--- config.mk ---
export PLATFORM = ihp-sg13g2
export DESIGN_NAME = powerup_controller_flat
export DESIGN_NICKNAME = d
export VERILOG_FILES = /design/src/rtl/pu_pkg.sv /design/src/rtl/powerup_controller_if.sv /design/src/rtl/powerup_boost_timer.sv /design/src/rtl/powerup_controller.sv /design/src/flat_wrapper.sv
export SDC_FILE = /design/constraint.sdc
export NUM_CORES = 1
export LEC_CHECK = 0
export ABC_CLOCK_PERIOD_IN_PS = 1200
export BUFFER_PORTS_ARGS = -buffer_cell sg13g2_buf_2
export CAP_MARGIN = 5
export CORE_AREA = 18 18 81 84
export DETAILED_ROUTE_END_ITERATION = 8
export DIE_AREA = 0 0 99 102
export GPL_TIMING_DRIVEN = 0
export PLACE_DENSITY = 0.59
export SLEW_MARGIN = 20
export SYNTH_ARGS = -nofsm -noshare
export SYNTH_HDL_FRONTEND = slang
export SYNTH_SLANG_ARGS = --single-unit
--- constraint.sdc ---
create_clock -name clk -period 1.2 [get_ports clk]
set_clock_uncertainty 0.2 [all_clocks]
set_input_delay 0.06 -clock clk [delete_from_list [all_inputs] [get_ports clk]]
set_output_delay 0.06 -clock clk [all_outputs]
set_load 0.005 [all_outputs]
--- src/rtl/pu_pkg.sv ---
// Shared types and defaults for the power-up pickup logic.
// Power-up classification and FSM state encodings live here.
package pu_pkg;

  typedef enum logic [1:0] {
    PU_NONE  = 2'b00,
    PU_BOMB  = 2'b01,
    PU_BLAST = 2'b10,
    PU_SPEED = 2'b11
  } powerup_t;

  typedef enum logic [1:0] {
    IDLE,
    PENDING,
    APPLY,
    COOLDOWN
  } pu_state_t;

  localparam int unsigned BLAST_INIT_DEF    = 1;
  localparam int unsigned BLAST_MAX_DEF     = 5;
  localparam int unsigned BOOST_SECONDS_DEF = 10;

  // Saturating increment of the blast radius.
  function automatic logic [2:0] blast_step(input logic [2:0] cur, input logic [2:0] ceiling);
    return (cur < ceiling) ? cur + 3'd1 : cur;
  endfunction

endpackage

--- src/rtl/powerup_controller_if.sv ---
// Frame/timing inputs, sprite overlap inputs and effect outputs of the power-up controller.
// There is no back-pressure: inc_bomb and collect_pulse are single-cycle strobes consumers must accept.
interface powerup_controller_if;
  import pu_pkg::*;

  logic       startOfFrame;
  logic       OneSecPulse;
  logic       player_DR;
  logic       powerup_DR;
  logic [1:0] powerup_type;
  logic       score_reset;

  logic       inc_bomb;
  logic [2:0] blast_num;
  logic       speed_boost;
  logic [3:0] boost_left;
  logic       collect_pulse;
  pu_state_t  dbg_state;

  modport master (
    output startOfFrame, OneSecPulse, player_DR, powerup_DR, powerup_type, score_reset,
    input  inc_bomb, blast_num, speed_boost, boost_left, collect_pulse, dbg_state
  );

  modport slave (
    input  startOfFrame, OneSecPulse, player_DR, powerup_DR, powerup_type, score_reset,
    output inc_bomb, blast_num, speed_boost, boost_left, collect_pulse, dbg_state
  );

endinterface

--- src/rtl/powerup_boost_timer.sv ---
// Speed-boost countdown: reloads on a SPEED pickup and counts down once per second.
// A reload in the same cycle as a second tick wins; the count never wraps below zero.
module powerup_boost_timer
  import pu_pkg::*;
#(
  parameter int unsigned BOOST_SECONDS = BOOST_SECONDS_DEF
) (
  input  logic       clk,
  input  logic       resetN,
  input  logic       clear,
  input  logic       load,
  input  logic       one_sec_pulse,
  output logic [3:0] boost_left,
  output logic       speed_boost
);

  localparam logic [3:0] BOOST_V = 4'(BOOST_SECONDS);

  logic [3:0] next_left;

  always_comb begin
    next_left = boost_left;
    if (clear) begin
      next_left = 4'd0;
    end else if (load) begin
      next_left = BOOST_V;
    end else if (one_sec_pulse && (boost_left != 4'd0)) begin
      next_left = boost_left - 4'd1;
    end
  end

  always_ff @(posedge clk or negedge resetN) begin
    if (!resetN) begin
      boost_left  <= 4'd0;
      speed_boost <= 1'b0;
    end else begin
      boost_left  <= next_left;
      speed_boost <= (next_left != 4'd0);
    end
  end

endmodule

--- src/rtl/powerup_controller.sv ---
// Detects player/power-up overlap, applies the pickup effect at the end of the frame,
// then locks out further pickups until a whole frame passes without overlap.
module powerup_controller
  import pu_pkg::*;
#(
  parameter int unsigned BLAST_INIT    = BLAST_INIT_DEF,
  parameter int unsigned BLAST_MAX     = BLAST_MAX_DEF,
  parameter int unsigned BOOST_SECONDS = BOOST_SECONDS_DEF
) (
  input  logic               clk,
  input  logic               resetN,
  powerup_controller_if.slave bus
);

  localparam logic [2:0] BLAST_INIT_V = 3'(BLAST_INIT);
  localparam logic [2:0] BLAST_MAX_V  = 3'(BLAST_MAX);

  pu_state_t  state, state_nxt;
  powerup_t   latched, latched_nxt;
  logic       overlap, overlap_nxt;
  logic       hit;
  logic       in_apply;
  logic       apply_bomb;
  logic       apply_blast;
  logic       apply_speed;
  logic [2:0] blast_q;
  logic       inc_q;
  logic       collect_q;

  assign hit         = bus.player_DR & bus.powerup_DR & (bus.powerup_type != PU_NONE);
  assign in_apply    = (state == APPLY);
  assign apply_bomb  = in_apply & (latched == PU_BOMB)  & ~bus.score_reset;
  assign apply_blast = in_apply & (latched == PU_BLAST) & ~bus.score_reset;
  assign apply_speed = in_apply & (latched == PU_SPEED);

  always_comb begin
    state_nxt   = state;
    latched_nxt = latched;
    overlap_nxt = overlap;
    unique case (state)
      IDLE: begin
        if (hit) begin
          latched_nxt = powerup_t'(bus.powerup_type);
          state_nxt   = PENDING;
        end
      end
      PENDING: begin
        if (bus.startOfFrame) state_nxt = APPLY;
      end
      APPLY: begin
        state_nxt   = COOLDOWN;
        overlap_nxt = 1'b0;
      end
      COOLDOWN: begin
        // The frame boundary judges the frame just ended, then starts a fresh one.
        if (bus.startOfFrame) begin
          overlap_nxt = 1'b0;
          if (!overlap) state_nxt = IDLE;
        end else if (hit) begin
          overlap_nxt = 1'b1;
        end
      end
      default: state_nxt = IDLE;
    endcase
    if (bus.score_reset) begin
      state_nxt   = IDLE;
      latched_nxt = PU_NONE;
      overlap_nxt = 1'b0;
    end
  end

  always_ff @(posedge clk or negedge resetN) begin
    if (!resetN) begin
      state     <= IDLE;
      latched   <= PU_NONE;
      overlap   <= 1'b0;
      blast_q   <= BLAST_INIT_V;
      inc_q     <= 1'b0;
      collect_q <= 1'b0;
    end else begin
      state     <= state_nxt;
      latched   <= latched_nxt;
      overlap   <= overlap_nxt;
      inc_q     <= apply_bomb;
      collect_q <= in_apply & ~bus.score_reset;
      if (bus.score_reset) begin
        blast_q <= BLAST_INIT_V;
      end else if (apply_blast) begin
        blast_q <= blast_step(blast_q, BLAST_MAX_V);
      end
    end
  end

  powerup_boost_timer #(
    .BOOST_SECONDS(BOOST_SECONDS)
  ) u_boost_timer (
    .clk          (clk),
    .resetN       (resetN),
    .clear        (bus.score_reset),
    .load         (apply_speed),
    .one_sec_pulse(bus.OneSecPulse),
    .boost_left   (bus.boost_left),
    .speed_boost  (bus.speed_boost)
  );

  assign bus.inc_bomb      = inc_q;
  assign bus.collect_pulse = collect_q;
  assign bus.blast_num     = blast_q;
  assign bus.dbg_state     = state;

endmodule
--- src/flat_wrapper.sv ---
// flat-port wrapper written by rule: the top's interface ports become plain ports
module powerup_controller_flat import pu_pkg::*;
#(
  parameter int unsigned BLAST_INIT    = BLAST_INIT_DEF,
  parameter int unsigned BLAST_MAX     = BLAST_MAX_DEF,
  parameter int unsigned BOOST_SECONDS = BOOST_SECONDS_DEF
)
  (clk, resetN, bus_startOfFrame, bus_OneSecPulse, bus_player_DR, bus_powerup_DR, bus_powerup_type, bus_score_reset, bus_inc_bomb, bus_blast_num, bus_speed_boost, bus_boost_left, bus_collect_pulse, bus_dbg_state);
  powerup_controller_if bus_i ();
  input  logic clk;
  input  logic resetN;
  input wire logic [$bits(bus_i.startOfFrame)-1:0] bus_startOfFrame;
  input wire logic [$bits(bus_i.OneSecPulse)-1:0] bus_OneSecPulse;
  input wire logic [$bits(bus_i.player_DR)-1:0] bus_player_DR;
  input wire logic [$bits(bus_i.powerup_DR)-1:0] bus_powerup_DR;
  input wire logic [$bits(bus_i.powerup_type)-1:0] bus_powerup_type;
  input wire logic [$bits(bus_i.score_reset)-1:0] bus_score_reset;
  output wire logic [$bits(bus_i.inc_bomb)-1:0] bus_inc_bomb;
  output wire logic [$bits(bus_i.blast_num)-1:0] bus_blast_num;
  output wire logic [$bits(bus_i.speed_boost)-1:0] bus_speed_boost;
  output wire logic [$bits(bus_i.boost_left)-1:0] bus_boost_left;
  output wire logic [$bits(bus_i.collect_pulse)-1:0] bus_collect_pulse;
  output wire logic [$bits(bus_i.dbg_state)-1:0] bus_dbg_state;
  assign bus_i.startOfFrame = bus_startOfFrame;
  assign bus_i.OneSecPulse = bus_OneSecPulse;
  assign bus_i.player_DR = bus_player_DR;
  assign bus_i.powerup_DR = bus_powerup_DR;
  assign bus_i.powerup_type = bus_powerup_type;
  assign bus_i.score_reset = bus_score_reset;
  assign bus_inc_bomb = bus_i.inc_bomb;
  assign bus_blast_num = bus_i.blast_num;
  assign bus_speed_boost = bus_i.speed_boost;
  assign bus_boost_left = bus_i.boost_left;
  assign bus_collect_pulse = bus_i.collect_pulse;
  assign bus_dbg_state = bus_i.dbg_state;
  powerup_controller #(.BLAST_INIT(BLAST_INIT), .BLAST_MAX(BLAST_MAX), .BOOST_SECONDS(BOOST_SECONDS)) u_core (.clk(clk), .resetN(resetN), .bus(bus_i));
endmodule
==> results of run 1 <==
==> per-stage QoR <==
stage / worst slack, ps / utilization (%) / instances / area [um2] / power, mW
floorplan: 201 / - / 78 / 1380 / 0.742
CTS: 115 / 43.3 / 113 / 1740 / 0.974
detailed placement: 133 / 39.2 / 100 / 1570 / 0.772
global placement: 133 / 38.7 / 97 / 1550 / 0.768
finish: 93.5 / 43.3 / 113 / 1740 / 0.969
global route: 54.1 / 43.3 / 113 / 1740 / 1.01
==> flip-flops by register name, summed over array words and instances (netlist names) <==
name / flops
u_core.bus.collect_pulse: 1
u_core.u_boost_timer.speed_boost: 1
u_core.u_boost_timer.boost_left: 4
u_core.overlap: 1
u_core.bus.inc_bomb: 1
u_core.bus.blast_num: 3
u_core.bus.dbg_state: 2
u_core.latched: 2
==> placed cells by master (no fill, tap or decap), types with 4 or more instances in the layout <==
cell and count:
nor2b_1 5, dfrbpq_1 15, o21ai_1 4, buf_2 26, dlygate4sd3_1 7, a21oi_1 6
nor2_1 7, inv_1 8
==> area by class of cell <==
class / count / area [um2]
Buffer: 2 / 18.1
Clock buffer: 5 / 45.4
Clock inverter: 1 / 5.44
Fill cell: 248 / 2270
Inverter: 7 / 38.1
Multi-Input combinational cell: 54 / 588
Sequential cell: 15 / 735
Timing Repair Buffer: 29 / 308
==> cell families after synthesis <==
logic type / share of synthesized area (%)
compound gates: 10.5
buf+inv: 4.08
flops: 53.3
mux: 3.95
simple gates: 28.2
==> layer usage <==
metal	vias to the layer above	share of wire [%]	track usage, %
Metal1	354	-	-
Metal2	281	55	9.83
Metal3	10	43	5.80
Metal4	0	1.4	0
Metal5	-	0	0
==> what timing repair did <==
| item | in CTS | in global routing |
|---|---|---|
| hold endpoints to repair | 10 | 0 |
| setup endpoints to repair | 0 | 0 |
| hold buffers | 7 | 0 |
==> power breakdown <==
| part | switching (mW) | internal (mW) | total [mW] |
|---|---|---|---|
| Combinational | 0.0333 | 0.0441 | 0.0774 |
| Sequential | 0.0102 | 0.688 | 0.698 |
| Clock | 0.109 | 0.0847 | 0.194 |
==> worst max-delay path by stage <==
| stage | start | to | cells past startpoint |
|---|---|---|---|
| 5_1_grt | bus_score_reset | u_core.bus.inc_bomb | 5 |
| 3_5_place_dp | u_core.bus.dbg_state[1] | u_core.bus.blast_num[0] | 3 |
| 2_1_floorplan | u_core.bus.dbg_state[0] | u_core.bus.blast_num[1] | 3 |
| 6_report | bus_score_reset | u_core.bus.inc_bomb | 5 |
| 3_3_place_gp | u_core.bus.dbg_state[0] | u_core.bus.blast_num[1] | 3 |
| 4_1_cts | bus_score_reset | u_core.bus.inc_bomb | 5 |
==> results.md, run 1 <==
* Detailed Place HPWL at 1.83 mm
* # port buffers at 19
* Worst reg-to-reg setup slack at 120 ps
* Antenna viol nets, final at 0
* Top_reg_cell synth: dfrbpq_1
* Worst reg2reg path depth at 3
* Layout area overhead at 26.1%
* Total CTS buffers at 5
* Metal3 wire length at 1.05 mm
* Grt ovf at 0
* Largest net degree at the start of global routing at 9
* Data required, critical path at 1030 ps
* Max VDD drop at 2.71 mV
* Clock Path Buffers at 2
* Core area at 4010 um2
* Least-Margin Pin Slew at 218 ps
* Dominant cell type by area after synthesis: dfrbpq_1
* Vias in the first global route at 692
* Synth cell count leaders: dfrbpq_1 (15), inv_1 (7), nor2_1 (7)
* Drt drc at 0
* Pins over their fanout limit at 0
* Clk sinks at 15
* Final setup TNS at 0 ps
* Crit path buf inv count at 4
* TAP cells at 0
* Number of endpoints failing setup at the final stage at 0
* Top-level I/O count at 21
* First-pass GRT wire length at 4.15 mm
* Minimum clock period at 1110 ps
* Final period util at 92.2%
* Critical path type: input pin to register
* Via density at 5.71
* Router iterations before antenna repair at 4
* Nature of the critical path endpoint: register
* Hold crit path type: input pin to async pin
* Post-synth top area share at 53.3%
* Critical Path Source Type: input pin
* Post-Syn Area at 1380 um2
* Worst relative slew slack at 91.3%
* Placer congestion estimate at 0.489
* Most Frequent Cell on Critical Path: buf_2
* Delay-heaviest family, CP: buffers and inverters
* Routed wire length at 2.43 mm
* PostCTS Resize Cnt at 0
* Setup Fix Bufs, Post-CTS at 0
* Wire length on Metal2 at 1.35 mm
* LEAKAGE at 150 nW
* Fin. Hold Viols at 0
* Row cnt at 17
* Drt wl/cell at 21.5 um
* Highest clock rate at 904 MHz
* Share of layout cells above drive strength 1 at 28.3%
* Final nets at 123
* Syn. warnings at 1
* Unique cell type count in the Yosys netlist at 27
* Synthesized area per cell at 17.7 um2
* Initial antenna violation count at 0
* Syn Nets at 87
* Clock Tree Root: buf_2
* Total track usage at 3.81%
* Max Cap Viol at 0
* Slowest Stage Delay on Critical Path at 370 ps
* Pwr dens at 558 nW/um2
* Arr. time, crit path at 940 ps
* RSZ-0062 raised after global routing: false
* Crit-path cells: dlygate4sd3_1 -> buf_2 -> buf_2 -> buf_1 -> nor4_1
* Later-pin clock latency in the skew report at 180 ps
* Die area at 10,100 um2
* Clock Pin Slew Worst Setup and Hold Paths at 50 ps
* Final Max Slew Viols at 0
* Initial Util at 34.4%
* Vias at 645
* Seq cells post-synth at 15
* Hold Slack at 68.0 ps
* Reg2reg end: u_core.bus.blast_num[0]
* Crit-path slowest cell: dlygate4sd3_1
* Die span in y at 102 um
* Largest cells by area after synthesis: dfrbpq_1 (53%), a21oi_1 (3.9%), mux2_1 (3.9%)
* Worst r2r src: u_core.bus.dbg_state[1]
* CTS H-tree depth at 2
* Count leader, synth: dfrbpq_1
* Antenna cells at 0
* CTS tree: built
* Metal4 routed WL at 34 um
* DRT iter0 DRCs at 35
* Post-Syn Instances at 78
* Worst-path fanout max at 8
* Outcome: completed
* Seq/Total Area, Yosys at 53.3%
* Die width at 99 um
No activity file was read; power rests on OpenSTA's default activity.
==> run 2, diff against run 1 <==
- ABC_AREA: not set -> 1
- ABC_CLOCK_PERIOD_IN_PS: 1200 -> 1100
- PLACE_DENSITY: 0.59 -> 0.58
- clock period: 1.2 -> 1.1 ns (I/O delays scaled with it)
==> results.md, run 2 <==
* Clock Pin Slew Worst Setup and Hold Paths at 50 ps (about the same)
* Placer congestion estimate at 0.511 (+4.4%)
* Seq/Total Area, Yosys at 54.8% (+1.5 points)
* Syn. warnings at 1 (unchanged)
* Grt ovf at 0 (unchanged)
* Minimum clock period at 1080 ps
* Syn Nets at 99 (+14%)
* Antenna viol nets, final at 0 (unchanged)
* Wire length on Metal2 at 1.41 mm (+4.2%)
* Clk sinks at 15 (unchanged)
* Metal3 wire length at 994 um (-5.1%)
* Fin. Hold Viols at 0 (unchanged)
* Post-Syn Area at 1340 um2 (-2.8%)
* Top_reg_cell synth: dfrbpq_1
* Antenna cells at 0 (unchanged)
* Die area at 10,100 um2 (unchanged)
* Comb pwr share at 8.0% (about the same)
* Pwr dens at 587 nW/um2 (+5.3%)
* Data required, critical path at 970 ps (-60 ps)
* Layout area overhead at 33.3%
* Share of layout cells above drive strength 1 at 34.6% (+6.3 points)
* Sw power at 0.159 mW (+4.7%)
* Worst r2r src: u_core.bus.dbg_state[1]
* Core area at 4010 um2 (unchanged)
* Initial antenna violation count at 0 (unchanged)
* Critical Path Source Type: input pin
* Outcome: completed
* Post-Syn Instances at 90 (+15%)
* Metal4 routed WL at 23 um (-32%)
* P_int at 0.890 mW (+9.0%)
* CTS H-tree depth at 2 (unchanged)
* Drt wl/cell at 18.6 um (-13%)
* Synth cell count leaders: nand2_1 (23), dfrbpq_1 (15), inv_1 (13)
* Pins over their fanout limit at 0 (unchanged)
* DRT iter0 DRCs at 45 (+29%)
* Row cnt at 17 (unchanged)
* Largest Register: u_core.u_boost_timer.boost_left
* Most Frequent Cell on Critical Path: nand2_1
* Detailed Place HPWL at 1.79 mm (-2.1%)
* # port buffers at 20 (+1)
* Max Cap Viol at 0 (unchanged)
* Drt drc at 0 (unchanged)
* Least-Margin Pin Slew at 215 ps (-3.15 ps)
* Sequential power share at 72.3% (+0.3 points)
* LEAKAGE at 148 nW (-1.3%)
* Hold crit path type: input pin to async pin
* Max reg flops at 4 (unchanged)
* Nature of the critical path endpoint: register
* Worst-path fanout max at 4 (-4)
* Routed wire length at 2.42 mm (-0.33%)
* Synthesized area per cell at 14.9 um2 (-16%)
* Pwr Total at 1.05 mW (+8.3%)
* Final period util at 98.1%
* TAP cells at 0 (unchanged)
* RSZ-0062 raised after global routing: true
* Die span in y at 102 um (unchanged)
* Clock Path Buffers at 2 (unchanged)
* Unique cell type count in the Yosys netlist at 16 (-41%)
* Initial Util at 33.4% (-0.95 points)
* Total CTS buffers at 5 (unchanged)
* Most frequent cells in the layout: buf_2 (26), nand2_1 (18), inv_1 (14)
* Seq cells post-synth at 15 (unchanged)
* First-pass GRT wire length at 3.86 mm (-7.1%)
* Vias in the first global route at 662 (-4.3%)
* Router iterations before antenna repair at 4 (unchanged)
* Total track usage at 3.69% (-0.11 points)
* Dominant cell type by area after synthesis: dfrbpq_1
* Via density at 4.85 (-15%)
* Largest net degree at the start of global routing at 9 (unchanged)
* Crit-path cells: dlygate4sd3_1 -> buf_2 -> inv_1 -> nor2_2 -> buf_1 -> nand2_1 -> nand2_1 -> nand2_2 -> nand2_2 -> nor2_2 -> nand2_1
* Slowest Stage Delay on Critical Path at 340 ps (-30 ps)
* CTS tree: built
* Top-level I/O count at 21 (unchanged)
* Number of endpoints failing setup at the final stage at 0 (unchanged)
* Final nets at 140 (+14%)
* Arr. time, crit path at 950 ps (about the same)
* Max VDD drop at 3.62 mV (+34%)
* Highest clock rate at 927 MHz
* Vias at 631 (-2.2%)
* Crit path buf inv count at 4 (unchanged)
* Net Sw Frac at 15.2% (-0.52 points)
* Final Max Slew Viols at 0 (unchanged)
* Largest cells by area after synthesis: dfrbpq_1 (55%), nand2_1 (12%), inv_1 (5.3%)
* Critical path type: input pin to register
* Commonest non-fill, non-tap cell in the layout: buf_2
* Worst relative slew slack at 91.4% (+0.13 points)
* Later-pin clock latency in the skew report at 180 ps (about the same)
* Clock Power Share at 19.7% (-0.3 points)
* Count leader, synth: nand2_1
* Fill count at 249 (+0.40%)
* Worst Setup SP: bus_OneSecPulse
* Die width at 99 um (unchanged)
* Clock Tree Root: buf_2
* Hold Slack at 60.5 ps (-7.54 ps)
* Crit-path slowest cell: dlygate4sd3_1
* Delay-heaviest family, CP: buffers and inverters
* Post-synth top area share at 54.8% (+1.5 points)
-- run 2: layer usage --
layer | share of wire [%] | vias up | global-route usage, %
Metal5 | 0 | - | 0
Metal4 | 0.95 | 0 | 0
Metal1 | - | 371 | -
Metal3 | 41 | 8 | 5.72
Metal2 | 58 | 252 | 9.40
-- run 2: cell type report --
class,instances,area [um2],share of cell area [%]
sequential,15,738,41.3
multi-input combinational,62,562,31.5
timing repair buffer,34,365,20.4
inverter,13,70.8,3.96
clock buffer,5,45.4,2.54
clock inverter,1,5.44,0.305
-- run 2: kinds of logic after synthesis --
logic type             share of synthesized area [%]
AND/OR/NAND/NOR                                 32.7
AO/OA/AOI/OAI                                   7.17
flip-flops                                      54.8
buffers and inverters                           5.28
-- run 2: stage by stage --
stage / instances / TNS [ps] / util, % / area, um2 / worst slack, ps
after floorplan: 90 / 0 / - / 1340 / 106
after global placement: 110 / 0 / 38.0 / 1520 / 9.32
after detailed placement: 113 / -236 / 38.5 / 1540 / -69.8
after CTS: 126 / 0 / 42.8 / 1720 / 12.1
after global routing: 130 / -85.0 / 44.6 / 1790 / -25.7
final: 130 / 0 / 44.6 / 1790 / 21.1
-- run 2: worst paths after layout --
check                                                        end  slack, ps  depth (start not counted)
worst max-delay path            u_core.u_boost_timer.speed_boost         20                         11
worst min-delay path                     u_core.bus.blast_num[1]         60                          2
worst max register to register           u_core.bus.blast_num[1]         20                          6
worst min register to register                    u_core.overlap         90                          2
max in group asynchronous                         u_core.overlap        590                          2
min in group clk                                  u_core.overlap         90                          2
-- run 2: power groups by stage --
stage,sequential [mW],clock [mW],combinational [mW]
finish,0.759,0.206,0.0843
floorplan,0.768,0,0.0255
CTS,0.757,0.216,0.0767
global route,0.758,0.246,0.0943
detailed placement,0.767,0,0.0604
global placement,0.769,0,0.0545
-- run 2: repair_timing --
item	CTS	global route
setup buffers	0	4
pin swaps	2	6
hold buffers	7	0
endpoints found under the hold margin	13	0
endpoints found under the setup margin	4	5
resized for setup	2	10
==> run 3, diff against run 2 <==
- ABC_AREA: 1 -> not set
- PLACE_DENSITY: 0.58 -> 0.59
==> results.md, run 3 (synthesis results as in run 1) <==
* Largest Register: u_core.u_boost_timer.boost_left
* Vias at 653 (+3.5%)
* Placer congestion estimate at 0.489 (-4.2%)
* Pwr dens at 607 nW/um2 (+3.5%)
* Clk sinks at 15 (unchanged)
* Final setup margin at 37.4 ps (+16.3 ps)
* Later-pin clock latency in the skew report at 180 ps (about the same)
* TAP cells at 0 (unchanged)
* Setup Fix Bufs, Post-CTS at 0 (unchanged)
* Largest net degree at the start of global routing at 9 (unchanged)
* Outcome: completed
* Via density at 5.78 (+19%)
* Final Max Slew Viols at 0 (unchanged)
* Share of layout cells above drive strength 1 at 31.0% (-3.6 points)
* Total track usage at 3.81% (+0.11 points)
* Arr. time, crit path at 890 ps (-60 ps)
* Nature of the critical path endpoint: register
* Worst r2r src: u_core.bus.dbg_state[0]
* Drt wl/cell at 21.5 um (+16%)
* Final nets at 123 (-12%)
* Antenna cells at 0 (unchanged)
* Detailed Place HPWL at 1.83 mm (+2.1%)
* Worst reg-to-reg setup slack at 80 ps (+60 ps)
* Data required, critical path at 930 ps (-40 ps)
* Pins over their fanout limit at 0 (unchanged)
* Hold crit path type: input pin to async pin
* Antenna viol nets, final at 0 (unchanged)
* Number of endpoints failing setup at the final stage at 0 (unchanged)
* Wire length on Metal2 at 1.35 mm (-3.8%)
* Reg2reg end: u_core.bus.blast_num[1]
* Final setup TNS at 0 ps (unchanged)
* Worst-path fanout max at 8 (+4)
* Row cnt at 17 (unchanged)
* Router iterations before antenna repair at 4 (unchanged)
* Grt ovf at 0 (unchanged)
* Max VDD drop at 3.39 mV (-6.4%)
* Fin. Hold Viols at 0 (unchanged)
* Initial Util at 34.4% (+0.95 points)
* Routed wire length at 2.44 mm (+0.50%)
* Worst relative slew slack at 91.3% (-0.11 points)
* Total CTS buffers at 5 (unchanged)
* Critical Path Source Type: input pin
* RSZ-0062 raised after global routing: false
* Least-Margin Pin Slew at 217 ps (+2.67 ps)
* Top-level I/O count at 21 (unchanged)
* Clock Tree Root: buf_2
* Highest clock rate at 941 MHz (+1.5%)
* Max reg flops at 4 (unchanged)
* Metal3 wire length at 1.05 mm (+5.7%)
* Critical path type: input pin to register
* Minimum clock period at 1060 ps (-16.3 ps)
* LEAKAGE at 150 nW (+1.2%)
* Fill count at 247 (-0.80%)
* Pwr Total at 1.06 mW (+0.93%)
* DRT iter0 DRCs at 51 (+13%)
* CTS H-tree depth at 2 (unchanged)
* # port buffers at 19 (-5.0%)
* First-pass GRT wire length at 4.15 mm (+7.6%)
* Vias in the first global route at 692 (+4.5%)
* Core area at 4010 um2 (unchanged)
* Max Cap Viol at 0 (unchanged)
* Clock Pin Slew Worst Setup and Hold Paths at 50 ps (about the same)
* CTS tree: built
* Post-place setup slack at 33.2 ps (+103 ps)
* Die width at 99 um (unchanged)
* Die area at 10,100 um2 (unchanged)
* Die span in y at 102 um (unchanged)
* Final period util at 96.6% (-1.5 points)
* Most frequent cells in the layout: buf_2 (27), dfrbpq_1 (13), inv_1 (8)
* Worst reg2reg path depth at 3 (-3)
* Initial antenna violation count at 0 (unchanged)
* Metal4 routed WL at 32 um (+39%)
* Clock Path Buffers at 2 (unchanged)
* Drt drc at 0 (unchanged)
* Layout area overhead at 26.4%
* Commonest non-fill, non-tap cell in the layout: buf_2
-- run 3: changes by cell type in the layout (fill, tap and decap cells not counted), sizes merged, moves of 4 or more --
cell	previous run	this run
nand2	25	3
nor2	11	7
nand3	7	2
inv	14	8
-- run 3: what timing repair did --
action,in CTS,in global routing
setup endpoints to repair,0,4
resized for setup,0,3
hold buffers,7,0
endpoints found under the hold margin,10,0
-- run 3: routing by layer --
metal	vias to the layer above	track usage, %	share of wire, %
Metal3	10	5.80	43
Metal2	289	9.83	55
Metal1	354	-	-
Metal4	0	0	1.3
Metal5	-	0	0
-- run 3: final cells by class --
cell class | instances | area, um2 | area share, %
plain buffers | 2 | 18.1 | 1.04
flip-flops and latches | 15 | 738 | 42.4
clock inverters | 1 | 5.44 | 0.312
clock buffers | 5 | 45.4 | 2.60
multi-input cells | 54 | 588 | 33.7
repair buffers | 29 | 310 | 17.8
inverters | 7 | 38.1 | 2.19
-- run 3: worst max-delay path, cell delays in order --
cell,delay (ps)
dlygate4sd3_1,370
buf_2,110
buf_2,100
buf_2,110
nor4_1,140
-- run 3: report_power, final --
part	total (mW)	switching, mW	internal, mW
clock network	0.211	0.118	0.0924
registers	0.763	0.0111	0.752
logic	0.0850	0.0364	0.0486
-- run 3: worst max path at each step --
stage / depth (start not counted) / from / slack (ps) / end
3_5_place_dp: 3 / u_core.bus.dbg_state[1] / 30 / u_core.bus.blast_num[0]
3_3_place_gp: 3 / u_core.bus.dbg_state[0] / 30 / u_core.bus.blast_num[1]
4_1_cts: 3 / u_core.bus.dbg_state[1] / 20 / u_core.bus.blast_num[0]
6_report: 5 / bus_score_reset / 40 / u_core.bus.inc_bomb
2_1_floorplan: 3 / u_core.bus.dbg_state[0] / 100 / u_core.bus.blast_num[1]
5_1_grt: 5 / bus_score_reset / 4 / u_core.bus.inc_bomb
-- run 3: stage by stage --
stage / utilization (%) / cells / area (um2) / hold WS [ps]
after floorplan: - / 78 / 1380 / -48.0
after global placement: 38.7 / 97 / 1550 / 73.8
after detailed placement: 39.2 / 100 / 1570 / 74.2
after CTS: 43.3 / 113 / 1740 / 78.1
after global routing: 43.5 / 113 / 1740 / 73.9
final: 43.5 / 113 / 1740 / 62.9
